[src/rtl/flag_seq_pkg.sv]
// rtl/flag_seq_pkg.sv - shared types, constants and decode helpers for flag_seq
// Holds the FSM state enum, flag bit positions, condition codes and op_code class decode.
package flag_seq_pkg;

  typedef enum logic [1:0] {
    IDLE = 2'd0,
    EXEC = 2'd1,
    COND = 2'd2
  } state_t;

  localparam int FLAG_W = 4;
  localparam int FLAG_Z = 0;
  localparam int FLAG_C = 1;
  localparam int FLAG_S = 2;
  localparam int FLAG_O = 3;

  localparam logic [3:0] CC_ALWAYS = 4'b0000;
  localparam logic [3:0] CC_Z      = 4'b0001;
  localparam logic [3:0] CC_NZ     = 4'b0010;
  localparam logic [3:0] CC_C      = 4'b0011;
  localparam logic [3:0] CC_NC     = 4'b0100;
  localparam logic [3:0] CC_S      = 4'b0101;
  localparam logic [3:0] CC_NS     = 4'b0110;
  localparam logic [3:0] CC_O      = 4'b0111;
  localparam logic [3:0] CC_NO     = 4'b1000;
  localparam logic [3:0] CC_SNEO   = 4'b1001;
  localparam logic [3:0] CC_SEQO   = 4'b1010;

  localparam logic [3:0] MASK_ZCSO = 4'b1111;
  localparam logic [3:0] MASK_ZCS  = 4'b0111;
  localparam logic [3:0] MASK_ZS   = 4'b0101;
  localparam logic [3:0] MASK_NONE = 4'b0000;

  function automatic logic [3:0] op_mask(input logic [4:0] op);
    logic [3:0] m;
    case (op) inside
      5'b00000, 5'b00001, 5'b00011,
      5'b00100, 5'b00101, 5'b00110:           m = MASK_ZCSO;
      5'b01000, 5'b01001:                     m = MASK_ZCS;
      5'b10001, 5'b10010, [5'b10100:5'b11110]: m = MASK_ZS;
      default:                                m = MASK_NONE;
    endcase
    return m;
  endfunction

  // Codes 1011..1111 are reserved and always evaluate false.
  function automatic logic cond_eval(input logic [3:0] cc, input logic [3:0] fl);
    logic t;
    case (cc)
      CC_ALWAYS: t = 1'b1;
      CC_Z:      t = fl[FLAG_Z];
      CC_NZ:     t = !fl[FLAG_Z];
      CC_C:      t = fl[FLAG_C];
      CC_NC:     t = !fl[FLAG_C];
      CC_S:      t = fl[FLAG_S];
      CC_NS:     t = !fl[FLAG_S];
      CC_O:      t = fl[FLAG_O];
      CC_NO:     t = !fl[FLAG_O];
      CC_SNEO:   t = fl[FLAG_S] != fl[FLAG_O];
      CC_SEQO:   t = fl[FLAG_S] == fl[FLAG_O];
      default:   t = 1'b0;
    endcase
    return t;
  endfunction

endpackage

[src/rtl/flag_store.sv]
// rtl/flag_store.sv - 4-bit flag register with per-bit write enable
// Asynchronous active-high reset clears all flags.
module flag_store
  import flag_seq_pkg::*;
(
  input  logic              clock,
  input  logic              reset,
  input  logic [FLAG_W-1:0] i_we,
  input  logic [FLAG_W-1:0] i_d,
  output logic [FLAG_W-1:0] o_q
);

  logic [FLAG_W-1:0] r_q;

  always_ff @(posedge clock or posedge reset) begin
    if (reset) begin
      r_q <= '0;
    end else begin
      for (int i = 0; i < FLAG_W; i++) begin
        if (i_we[i]) r_q[i] <= i_d[i];
      end
    end
  end

  assign o_q = r_q;

endmodule

[src/rtl/flag_seq.sv]
// rtl/flag_seq.sv - ALU flag sequencer: op issue, masked flag commit, condition queries
// Optional ALU timeout is enabled by defining FLAG_SEQ_TIMEOUT_EN.
module flag_seq
  import flag_seq_pkg::*;
(
  input  logic       clock,
  input  logic       reset,
  input  logic       op_valid,
  input  logic [4:0] op_code,
  output logic       op_ready,
  output logic       alu_start,
  input  logic       alu_done,
  input  logic       alu_z,
  input  logic       alu_c,
  input  logic       alu_s,
  input  logic       alu_o,
  output logic [3:0] flags,
  output logic [3:0] flag_we,
  input  logic       cond_req,
  input  logic [3:0] cond_code,
  output logic       cond_valid,
  output logic       cond_taken,
  output logic       busy,
  output logic       err_timeout
);

  state_t     r_state;
  state_t     w_next;
  logic [4:0] r_op_code;
  logic       r_first;
  logic       r_cond_valid;
  logic       r_cond_taken;
  logic       w_op_acc;
  logic       w_cond_acc;
  logic       w_done;
  logic       w_timeout;
  logic [3:0] w_alu_flags;

  assign w_alu_flags = {alu_o, alu_s, alu_c, alu_z};

  always_ff @(posedge clock or posedge reset) begin
    if (reset) begin
      r_state      <= IDLE;
      r_op_code    <= '0;
      r_first      <= 1'b0;
      r_cond_valid <= 1'b0;
      r_cond_taken <= 1'b0;
    end else begin
      r_state      <= w_next;
      r_first      <= w_op_acc;
      r_cond_valid <= w_cond_acc;
      if (w_op_acc)   r_op_code    <= op_code;
      if (w_cond_acc) r_cond_taken <= cond_eval(cond_code, flags);
    end
  end

  // Queries are only taken in IDLE, so they always see fully committed flags.
  always_comb begin
    w_next     = r_state;
    w_op_acc   = 1'b0;
    w_cond_acc = 1'b0;
    w_done     = 1'b0;
    case (r_state)
      IDLE: begin
        if (op_valid) begin
          w_op_acc = 1'b1;
          w_next   = EXEC;
        end else if (cond_req) begin
          w_cond_acc = 1'b1;
          w_next     = COND;
        end
      end
      EXEC: begin
        if (alu_done) begin
          w_done = 1'b1;
          w_next = IDLE;
        end else if (w_timeout) begin
          w_next = IDLE;
        end
      end
      COND:    w_next = IDLE;
      default: w_next = IDLE;
    endcase
  end

`ifdef FLAG_SEQ_TIMEOUT_EN
  logic [3:0] r_tmo_cnt;

  always_ff @(posedge clock or posedge reset) begin
    if (reset) begin
      r_tmo_cnt <= '0;
    end else if (w_op_acc) begin
      r_tmo_cnt <= '0;
    end else if (r_state == EXEC) begin
      r_tmo_cnt <= r_tmo_cnt + 4'd1;
    end
  end

  // Fires in the 16th EXEC cycle unless the ALU finishes in that same cycle.
  assign w_timeout = (r_state == EXEC) && !alu_done && (r_tmo_cnt == 4'hF);
`else
  assign w_timeout = 1'b0;
`endif

  flag_store u_flag_store (
    .clock (clock),
    .reset (reset),
    .i_we  (flag_we),
    .i_d   (w_alu_flags),
    .o_q   (flags)
  );

  assign flag_we     = w_done ? op_mask(r_op_code) : MASK_NONE;
  assign op_ready    = (r_state == IDLE);
  assign alu_start   = (r_state == EXEC) && r_first;
  assign busy        = (r_state != IDLE);
  assign cond_valid  = r_cond_valid;
  assign cond_taken  = r_cond_taken;
  assign err_timeout = w_timeout;

endmodule
[config.mk]
export PLATFORM = ihp-sg13g2
export DESIGN_NAME = flag_seq
export DESIGN_NICKNAME = d
export VERILOG_FILES = /design/src/rtl/flag_seq_pkg.sv /design/src/rtl/flag_store.sv /design/src/rtl/flag_seq.sv
export SDC_FILE = /design/constraint.sdc
export NUM_CORES = 1
export LEC_CHECK = 0
export BUFFER_PORTS_ARGS = -buffer_cell sg13g2_buf_2
export CAP_MARGIN = 20
export CORE_AREA = 18 18 81 84
export CTS_CLUSTER_SIZE = 6
export DETAILED_ROUTE_END_ITERATION = 10
export DIE_AREA = 0 0 99 102
export GPL_TIMING_DRIVEN = 0
export PLACE_DENSITY = 0.59
export SYNTH_ARGS = -nofsm -noshare
export SYNTH_HDL_FRONTEND = slang
export SYNTH_SLANG_ARGS = --single-unit
[constraint.sdc]
create_clock -name clock -period 1.4 [get_ports clock]
set_input_delay 0.07 -clock clock [delete_from_list [all_inputs] [get_ports clock]]
set_output_delay 0.07 -clock clock [all_outputs]
set_load 0.01 [all_outputs]
* Word-level counts from Yosys, hierarchy flattened *
Cells that the tools add are included.

word-level totals
  flip-flop bits (word level) = 14
  input port bits = 18
  output and inout bits = 14

operators by class
  order comparisons = 2
  equality and inequality tests = 24
  mux-type cells = 16
  reduce and logical (&&, ||, !) cells = 14

operator list
  operator                                                  count
  equality test 4 x 3 -> 1 bit, second input constant       4
  equality test 5 x 3 -> 1 bit, second input constant       3
  equality test 4 bit, second input constant                3
  one-hot mux 1 bit (11 select lines)                       1
  equality test 5 x 4 -> 1 bit, second input constant       2
  equality test 5 bit, second input constant                2
  equality test 4 x 2 -> 1 bit, second input constant       2
  2-to-1 mux 4 bit                                          2
  2-to-1 mux 1 bit                                          7
  2-to-1 mux 2 bit                                          3
  2-to-1 mux 3 bit                                          2
  OR reduction 6 bit                                        1
  equality test 5 x 1 -> 1 bit, second input constant       1
  equality test 5 x 2 -> 1 bit, second input constant       1
  greater-or-equal comparator 5 bit, second input constant  1
  <= comparator 5 bit, second input constant                1
  logical NOT 5 bit                                         1
  equality test 4 x 1 -> 1 bit, second input constant       1
  logical NOT 1 bit                                         4
  logical NOT 4 bit                                         1
  one-hot mux 2 bit (2 select lines)                        1
  != test 3 x 2 -> 1 bit, second input constant             1
  OR reduction 3 bit                                        1
  equality test 2 x 1 -> 1 bit, second input constant       1
  other kinds (8)                                           9

* Logic depth before layout (Yosys ltp) *
Gate-level depths: netlist of run 1.

  depth after elaboration = 7
  gate-level depth with buffers = 6
  depth with buffers taken out = 5

* Cells and area by module *
From an unflattened synthesis of run 1, not the netlist that was laid out.

second synthesis, totals
  cells, all modules = 81
  area total of the unflattened synthesis = 1407.9 um^2

modules (own cells, without submodules)
  module      times used  cells an instance  area each (um^2)
  flag_seq    1           72                 1134.0
  flag_store  1           9                  274.0

* Worst setup path before layout of run 1 *
OpenSTA, ideal clock, no wires.

  path type = register -> register
  start = register r_op_code[3]
  end = register u_flag_store.r_q[2], in the netlist u_flag_store.o_q[2]
  setup time = 0.119 ns
  data arrival time = 0.775 ns
  setup slack = 0.506 ns
  stages on the path, launching flop included = 6
  period minus slack after synthesis = 0.894 ns
  path through = dfrbpq_1 > nand2b_2 > nor2_2 > a221oi_1 > nand3_1 > mux2_1

on the way
  longest elaborated chain between the ends = 7
  elaborated cells on any way between the ends = 20
  classes of those cells = order compare: 2; eq/ne: 9; mux: 4; reduce/logical: 5

ends and longest elaborated chain
  element                                                                                                RTL line            source
  from (decl)                                                                                            flag_seq.sv:29      logic [4:0] r_op_code;
  from (signal assigned)                                                                                 flag_seq.sv:52      if (w_op_acc) r_op_code <= op_code;
  greater-or-equal comparator 5 bit (not written as such) / <= comparator 5 bit (equally long branches)  flag_seq.sv:113     assign flag_we = w_done ? op_mask(r_op_code) : MASK_NONE;
  logical AND 1 bit (not written as such)                                                                flag_seq.sv:113
  OR reduction 3 bit                                                                                     flag_seq_pkg.sv:36  case (op) inside
  2-to-1 mux 3 bit (2 in a row)                                                                          flag_seq_pkg.sv:36
  2-to-1 mux 4 bit (*)                                                                                   flag_seq_pkg.sv:36
  2-to-1 mux 4 bit (*)                                                                                   flag_seq.sv:113
  to (signal, indexed assignment)                                                                        flag_store.sv:20    if (i_we[i]) r_q[i] <= i_d[i];
  to (decl)                                                                                              flag_store.sv:13    logic [FLAG_W-1:0] r_q;

Mark *: on every way between the ends. The rest lies on a longest branch, timed or not.
A chain may end at the register's enable or synchronous reset.

* Final worst setup path of run 1 *
  start = register r_op_code[3]
  end = output flag_we[2]

on the way
  longest elaborated chain between the ends = 7
  elaborated cells on any way between the ends = 20
  classes of those cells = order compare: 2; eq/ne: 9; mux: 4; reduce/logical: 5

ends and longest elaborated chain
  element                                                                                                RTL line            source
  greater-or-equal comparator 5 bit (not written as such) / <= comparator 5 bit (equally long branches)  flag_seq.sv:113
  logical AND 1 bit (not written as such)                                                                flag_seq.sv:113
  OR reduction 3 bit                                                                                     flag_seq_pkg.sv:36
  2-to-1 mux 3 bit (2 in a row)                                                                          flag_seq_pkg.sv:36
  2-to-1 mux 4 bit (*)                                                                                   flag_seq_pkg.sv:36
  2-to-1 mux 4 bit (*)                                                                                   flag_seq.sv:113
  to (decl)                                                                                              flag_seq.sv:18      output logic [3:0] flag_we,

Marks and branches as above.

==> flow_summary_export.csv, run 1 <==
group,metric,value,unit
outcome,status,"finished, final reports clean",
setup_path,r2r_cells,5,
power_and_ir_drop,p_sw_share,24.04,%
drt,drc_errors,0,
setup_path,critPathMaxFanout,6,
die,tap_cells,0,
cells_and_area,n_antenna_cell,0,
sta,drv_fanout,0,
yosys,yosys.area_share.simple,24.18,%
grt,antenna_found_initial,0,
yosys,synth_compound_area_share,6.833,%
power_and_ir_drop,worst_ir_drop_vdd,3665,µV
place,io_buffers,30,
sta,max_freq,834.3,MHz
die,die_h,102,µm
setup_path,crit_start,"r_op_code[3]$_DFFE_PP0P_",
yosys,syn_inst,79,
setup_path,cp-end-kind,"primary output",
drt,first_pass_iters,4,
yosys,ys_seq_area_share,49.67,%
die,core-area,4010,µm²
clock_tree,numCtsBuffers,3,
setup_path,worst_r2r_endpoint,"u_flag_store.o_q[2]$_DFFE_PP0P_",
sta,finClkSkew,0.0004234,ns
clock_tree,ctsResizeCount,0,
clock_tree,cts_tree,"done",
yosys,yosysWarnings,1,
yosys,syn_avg_cell_area,17.48,µm²
setup_path,r2r_slack,0.38,ns
cells_and_area,fin_cells,114,
yosys,synth-seq-cells,14,
drt,ant_nets,0,
yosys,synth.distinct_cells,25,
power_and_ir_drop,leakage,152.6,nW
grt,grt_pass1_vias,662,
setup_path,worstPathRequired,1.33,ns
place,dpl.hpwl,2.207,mm
drt,routed_wl,2.552,mm
die,initial_utilization,34.43,%
sta,finalCriticalPeriod,1.199,ns
cells_and_area,area_growth,22.73,%
setup_path,arrival,1.13,ns
hold_path,hold_class,"input port to flip-flop",
yosys,synth_comb_area_leader,"simple AND/OR/NAND/NOR gates",
cells_and_area,mostFrequentLayoutCell,"buf_2",
cells_and_area,drive_gt1_share,33.33,%
yosys,synthFlopType,"dfrbpq_1",
sta,setup_viol,0,
drt,vias,601,
sta,finalHoldViolations,0,
yosys,synth_nets,97,
power_and_ir_drop,power_frac_clock,9.3,%
grt,grt_overflow,0,
place,gp_congestion,0.4760,
run,drv_cap,0,
drt,drt-initial-drc-count,33,
sta,whs,0.08266,ns
clock_tree,cts_sinks,14,
setup_path,critPathLaunchType,"flip-flop",
die,die_x,99,µm
die,die_area,10100,µm²
die,ioPinCount,32,
yosys,syn_area,1381,µm²
clock_tree,cts_setup_buffers,0,
grt,grt_pass1_wl,4.154,mm
sta,final_max_slew_viol_count,0,
die,rows,17,
power_and_ir_drop,switchingPower,0.3027,mW
yosys,synthMuxAreaShare,13.27,%
sta,fin_crit_sh,85.62,%
clock_tree,cts_hold_buf,0,
clock_tree,path_clk_slew,0.07,ns
clock_tree,cts_root_buf,"buf_2",
drt,post_drt_via_cell_ratio,5.272,
cells_and_area,layout.nets,134,
power_and_ir_drop,power_frac_comb,27.8,%
yosys,synth_xor_area_share,2.102,%
setup_path,critical_path_class,"flip-flop to primary output",
clock_tree,clockBufferDepth,2,
grt,grt_usage,3.796,%
setup_path,endpoint,"flag_we[2]",
power_and_ir_drop,p_per_area,742.9,nW/µm²
grt,grt_max_degree,9,
sta,tns,0,ns
power_and_ir_drop,intPower,0.9562,mW
setup_path,r2r_start,"r_op_code[3]$_DFFE_PP0P_",
cells_and_area,layout_common_cells,"33 x buf_2, 14 x dfrbpq_1, 9 x mux2_1",
sta,rsz0062_at_grt,"no",
place,dpl.cell_count,111,
sta,tightest_slew,0.2354,ns
clock_tree,worstSkewPairLatency,0.17,ns
drt,wl_per_cell,22.39,µm
sta,slew-limit-headroom,90.61,%
power_and_ir_drop,pwr-share-seq,62.9,%
clock_tree,htree_num_levels,1,
[worst max-delay path, stage by stage (launching register included)]
cell and delay [ns]:
dfrbpq_1 0.25, nand2b_2 0.13, nor2_2 0.03, a221oi_1 0.13
nand3_1 0.19, inv_1 0.07, buf_1 0.07, buf_2 0.08
[power groups by stage]
stage | sequential (mW) | combinational (mW) | clock, mW
2_1_floorplan | 0.795 | 0.221 | 0
3_3_place_gp | 0.801 | 0.349 | 0
3_5_place_dp | 0.805 | 0.357 | 0
4_1_cts | 0.794 | 0.358 | 0.123
5_1_grt | 0.810 | 0.395 | 0.138
6_report | 0.791 | 0.350 | 0.117
[synth_stat cells (2+ instances only)]
library cell	n	area share, %
dfrbpq_1	14	50
mux2_1	9	12
inv_1	6	2.4
nor2b_1	6	3.9
nand3_1	5	3.3
nand2_1	4	2.1
nand2b_1	4	2.6
a21oi_1	3	2.0
nor2_1	3	1.6
nor2_2	3	2.4
o21ai_1	3	2.0
a21o_1	2	1.8
and2_1	2	1.3
buf_1	2	1.1
nand3b_1	2	1.8
xnor2_1	2	2.1
[logic make-up after synthesis]
group	count (synthesis)
mux	10
xor+xnor	2
buf+inv	8
other cells	1
flops	14
simple gates	35
compound gates	9
[registers in the layout, indices dropped and copies added (netlist names)]
register          flops
cond_taken            1
cond_valid            1
r_first               1
r_op_code             5
r_state               2
u_flag_store.o_q      4
[layer usage]
layer | track usage (%) | vias up | wire (µm)
Metal5 | 0 | - | 0
Metal1 | - | 347 | -
Metal3 | 6.392 | 2 | 1188
Metal2 | 9.027 | 252 | 1361
Metal4 | 0 | 0 | 2
[how the worst min path moves through the flow]
| stage | start | to | slack (ns) | cells past startpoint |
|---|---|---|---|---|
| 5_1_grt | op_code[1] | r_op_code[1]$_DFFE_PP0P_ | 0.06 | 2 |
| 4_1_cts | op_code[0] | r_op_code[0]$_DFFE_PP0P_ | 0.07 | 2 |
| 6_report | op_code[0] | r_op_code[0]$_DFFE_PP0P_ | 0.08 | 2 |
| 3_3_place_gp | alu_c | u_flag_store.o_q[1]$_DFFE_PP0P_ | 0.26 | 2 |
| 2_1_floorplan | op_valid | r_state[0]$_DFFE_PP0P_ | 0.18 | 2 |
| 3_5_place_dp | op_code[0] | r_op_code[0]$_DFFE_PP0P_ | 0.26 | 2 |
[metrics by stage]
stage | utilization [%] | worst slack, ns | instance area, µm² | power (mW)
5_1_grt | 42.26 | 0.06243 | 1695 | 1.342
6_report | 42.26 | 0.2014 | 1695 | 1.259
3_3_place_gp | 41.22 | 0.4239 | 1653 | 1.150
4_1_cts | 42.26 | 0.1726 | 1695 | 1.275
3_5_place_dp | 41.58 | 0.3881 | 1667 | 1.162
2_1_floorplan | - | 0.5064 | 1381 | 1.015
[final cells by class]
class                   instances  area (µm²)
plain buffers                   2       14.52
clock buffers                   3       27.22
fillers                       258        2315
inverters                       6       32.66
multi-input cells              56       640.5
flip-flops and latches         14       685.8
tie cells                       1       7.258
repair buffers                 32       286.7
Power figures use the tool's default switching activity.
==> inputs of run 2 (changes only) <==
MAX_ROUTING_LAYER = Metal4   (was not set)
==> run 2 against run 1 <==
Count of clock-buffer cells in the layout unchanged. First-iteration DRC count unchanged. Die area unchanged. Core utilization unchanged. Setup slack worse by 0.0050 ns. Non-clock buffer count unchanged. Cell count unchanged. Register-to-register slack about the same. Critical path depth unchanged. Flip-flop and latch count unchanged. Maximum frequency down 0.42%. Routed wire length up 1.1%. Largest cell class unchanged.
==> flow_summary_export.csv, run 2 (synthesis gave the netlist of run 1 again) <==
group,metric,value,unit
outcome,status,"finished, final reports clean",
sta,drv_fanout,0,
clock_tree,ctsResizeCount,0,
setup_path,cp-end-kind,"primary output",
place,dpl.cell_count,111,
drt,first_pass_iters,4,
sta,finClkSkew,0.0002672,ns
clock_tree,numCtsBuffers,3,
cells_and_area,final_util,42.26,%
clock_tree,cts_tree,"done",
clock_tree,path_clk_slew,0.07,ns
power_and_ir_drop,p_sw_share,24.20,%
hold_path,hold_class,"input port to flip-flop",
clock_tree,cts_setup_buffers,0,
cells_and_area,n_antenna_cell,0,
grt,grt_max_degree,9,
drt,wl_per_cell,22.63,µm
sta,tns,0,ns
sta,fin_crit_sh,85.97,%
power_and_ir_drop,leakage,152.6,nW
grt,grt_overflow,0,
power_and_ir_drop,total_power,1.261,mW
cells_and_area,largest_reg_flops,5,
drt,vias,610,
cells_and_area,mostFrequentLayoutCell,"buf_2",
power_and_ir_drop,intPower,0.9561,mW
clock_tree,cts_root_buf,"buf_2",
cells_and_area,largest_register,"r_op_code",
sta,slew-limit-headroom,90.52,%
setup_path,slowest_delay,0.26,ns
setup_path,arrival,1.13,ns
clock_tree,cts_hold_buf,0,
clock_tree,worstSkewPairLatency,0.17,ns
grt,grt_usage,5.284,%
sta,finalCriticalPeriod,1.204,ns
setup_path,slowest_stage,"dfrbpq_1",
setup_path,crit_buf_inv,3,
place,dpl_worst_slack,0.3881,ns
clock_tree,htree_num_levels,1,
clock_tree,clockBufferDepth,2,
setup_path,worst_r2r_endpoint,"u_flag_store.o_q[2]$_DFFE_PP0P_",
cells_and_area,finalInstanceArea,1695,µm²
hold_path,hold_end,"r_op_code[0]$_DFFE_PP0P_",
cells_and_area,fin_cells,114,
cells_and_area,drive_gt1_share,33.33,%
setup_path,critical_path_class,"flip-flop to primary output",
die,die_h,102,µm
die,tap_cells,0,
cells_and_area,layout.nets,134,
drt,drt-initial-drc-count,33,
setup_path,critPathLaunchType,"flip-flop",
place,io_buffers,30,
setup_path,worstPathRequired,1.33,ns
sta,max_freq,830.8,MHz
power_and_ir_drop,switchingPower,0.3052,mW
power_and_ir_drop,worst_ir_drop_vdd,3663,µV
power_and_ir_drop,power_frac_clock,9.4,%
hold_path,hold_depth,2,
grt,antenna_found_initial,0,
setup_path,path_cells,"nand2b_2 -> nor2_2 -> a221oi_1 -> nand3_1 -> inv_1 -> buf_1 -> buf_2",
sta,finalHoldViolations,0,
die,ioPinCount,32,
sta,worst_slack,0.1964,ns
drt,post_drt_via_cell_ratio,5.351,
place,placed_area,1667,µm²
cells_and_area,area_growth,22.73,%
die,initial_utilization,34.43,%
sta,setup_viol,0,
sta,tightest_slew,0.2378,ns
sta,final_max_slew_viol_count,0,
setup_path,critPathMaxFanout,6,
power_and_ir_drop,power_frac_comb,27.8,%
sta,rsz0062_at_grt,"no",
die,rows,17,
hold_path,hp-start,"op_code[0]",
grt,grt_pass1_wl,4.204,mm
die,die_x,99,µm
sta,whs,0.08110,ns
power_and_ir_drop,pwr-share-seq,62.8,%
die,core-area,4010,µm²
drt,routed_wl,2.580,mm
place,dpl.hpwl,2.207,mm
place,gp_congestion,0.5873,
setup_path,path_delay_family,"simple AND/OR/NAND/NOR gates",
grt,grt_pass1_vias,666,
run,drv_cap,0,
power_and_ir_drop,p_per_area,744.4,nW/µm²
cells_and_area,layout_common_cells,"33 x buf_2, 14 x dfrbpq_1, 9 x mux2_1",
drt,ant_nets,0,
setup_path,r2r_start,"r_op_code[3]$_DFFE_PP0P_",
clock_tree,cts_sinks,14,
setup_path,r2r_slack,0.38,ns
die,die_area,10100,µm²
drt,drc_errors,0,
setup_path,r2r_cells,5,
-- run 2: area by class of cell --
class / instances / area [µm²]
Buffer: 2 / 14.52
Clock buffer: 3 / 27.22
Fill cell: 258 / 2315
Inverter: 6 / 32.66
Multi-Input combinational cell: 56 / 640.5
Sequential cell: 14 / 685.8
Tie cell: 1 / 7.258
Timing Repair Buffer: 32 / 286.7
-- run 2: layer usage --
| layer | wire [µm] | share of wire [%] | up-vias | track usage [%] |
|---|---|---|---|---|
| Metal1 | - | - | 347 | - |
| Metal2 | 1379 | 53 | 253 | 9.262 |
| Metal3 | 1185 | 46 | 10 | 6.317 |
| Metal4 | 16 | 0.62 | 0 | 0 |
| Metal5 | 0 | 0 | - | - |
-- run 2: power by group through the flow --
stage	Sequential, mW	Clock [mW]	Combinational [mW]
2_1_floorplan	0.795	0	0.221
3_3_place_gp	0.801	0	0.349
3_5_place_dp	0.805	0	0.357
4_1_cts	0.794	0.123	0.358
5_1_grt	0.811	0.137	0.395
6_report	0.792	0.119	0.351
-- run 2: worst max-delay path by stage --
stage                                   from                              end  slack, ns  depth (start not counted)
floorplan           r_op_code[3]$_DFFE_PP0P_  u_flag_store.o_q[2]$_DFFE_PP0P_       0.51                          5
global placement    r_op_code[3]$_DFFE_PP0P_  u_flag_store.o_q[2]$_DFFE_PP0P_       0.42                          5
detailed placement  r_op_code[3]$_DFFE_PP0P_                       flag_we[2]       0.39                          7
CTS                 r_op_code[3]$_DFFE_PP0P_                       flag_we[2]       0.17                          7
global route        r_op_code[3]$_DFFE_PP0P_                       flag_we[2]       0.06                          7
finish              r_op_code[3]$_DFFE_PP0P_                       flag_we[2]       0.20                          7
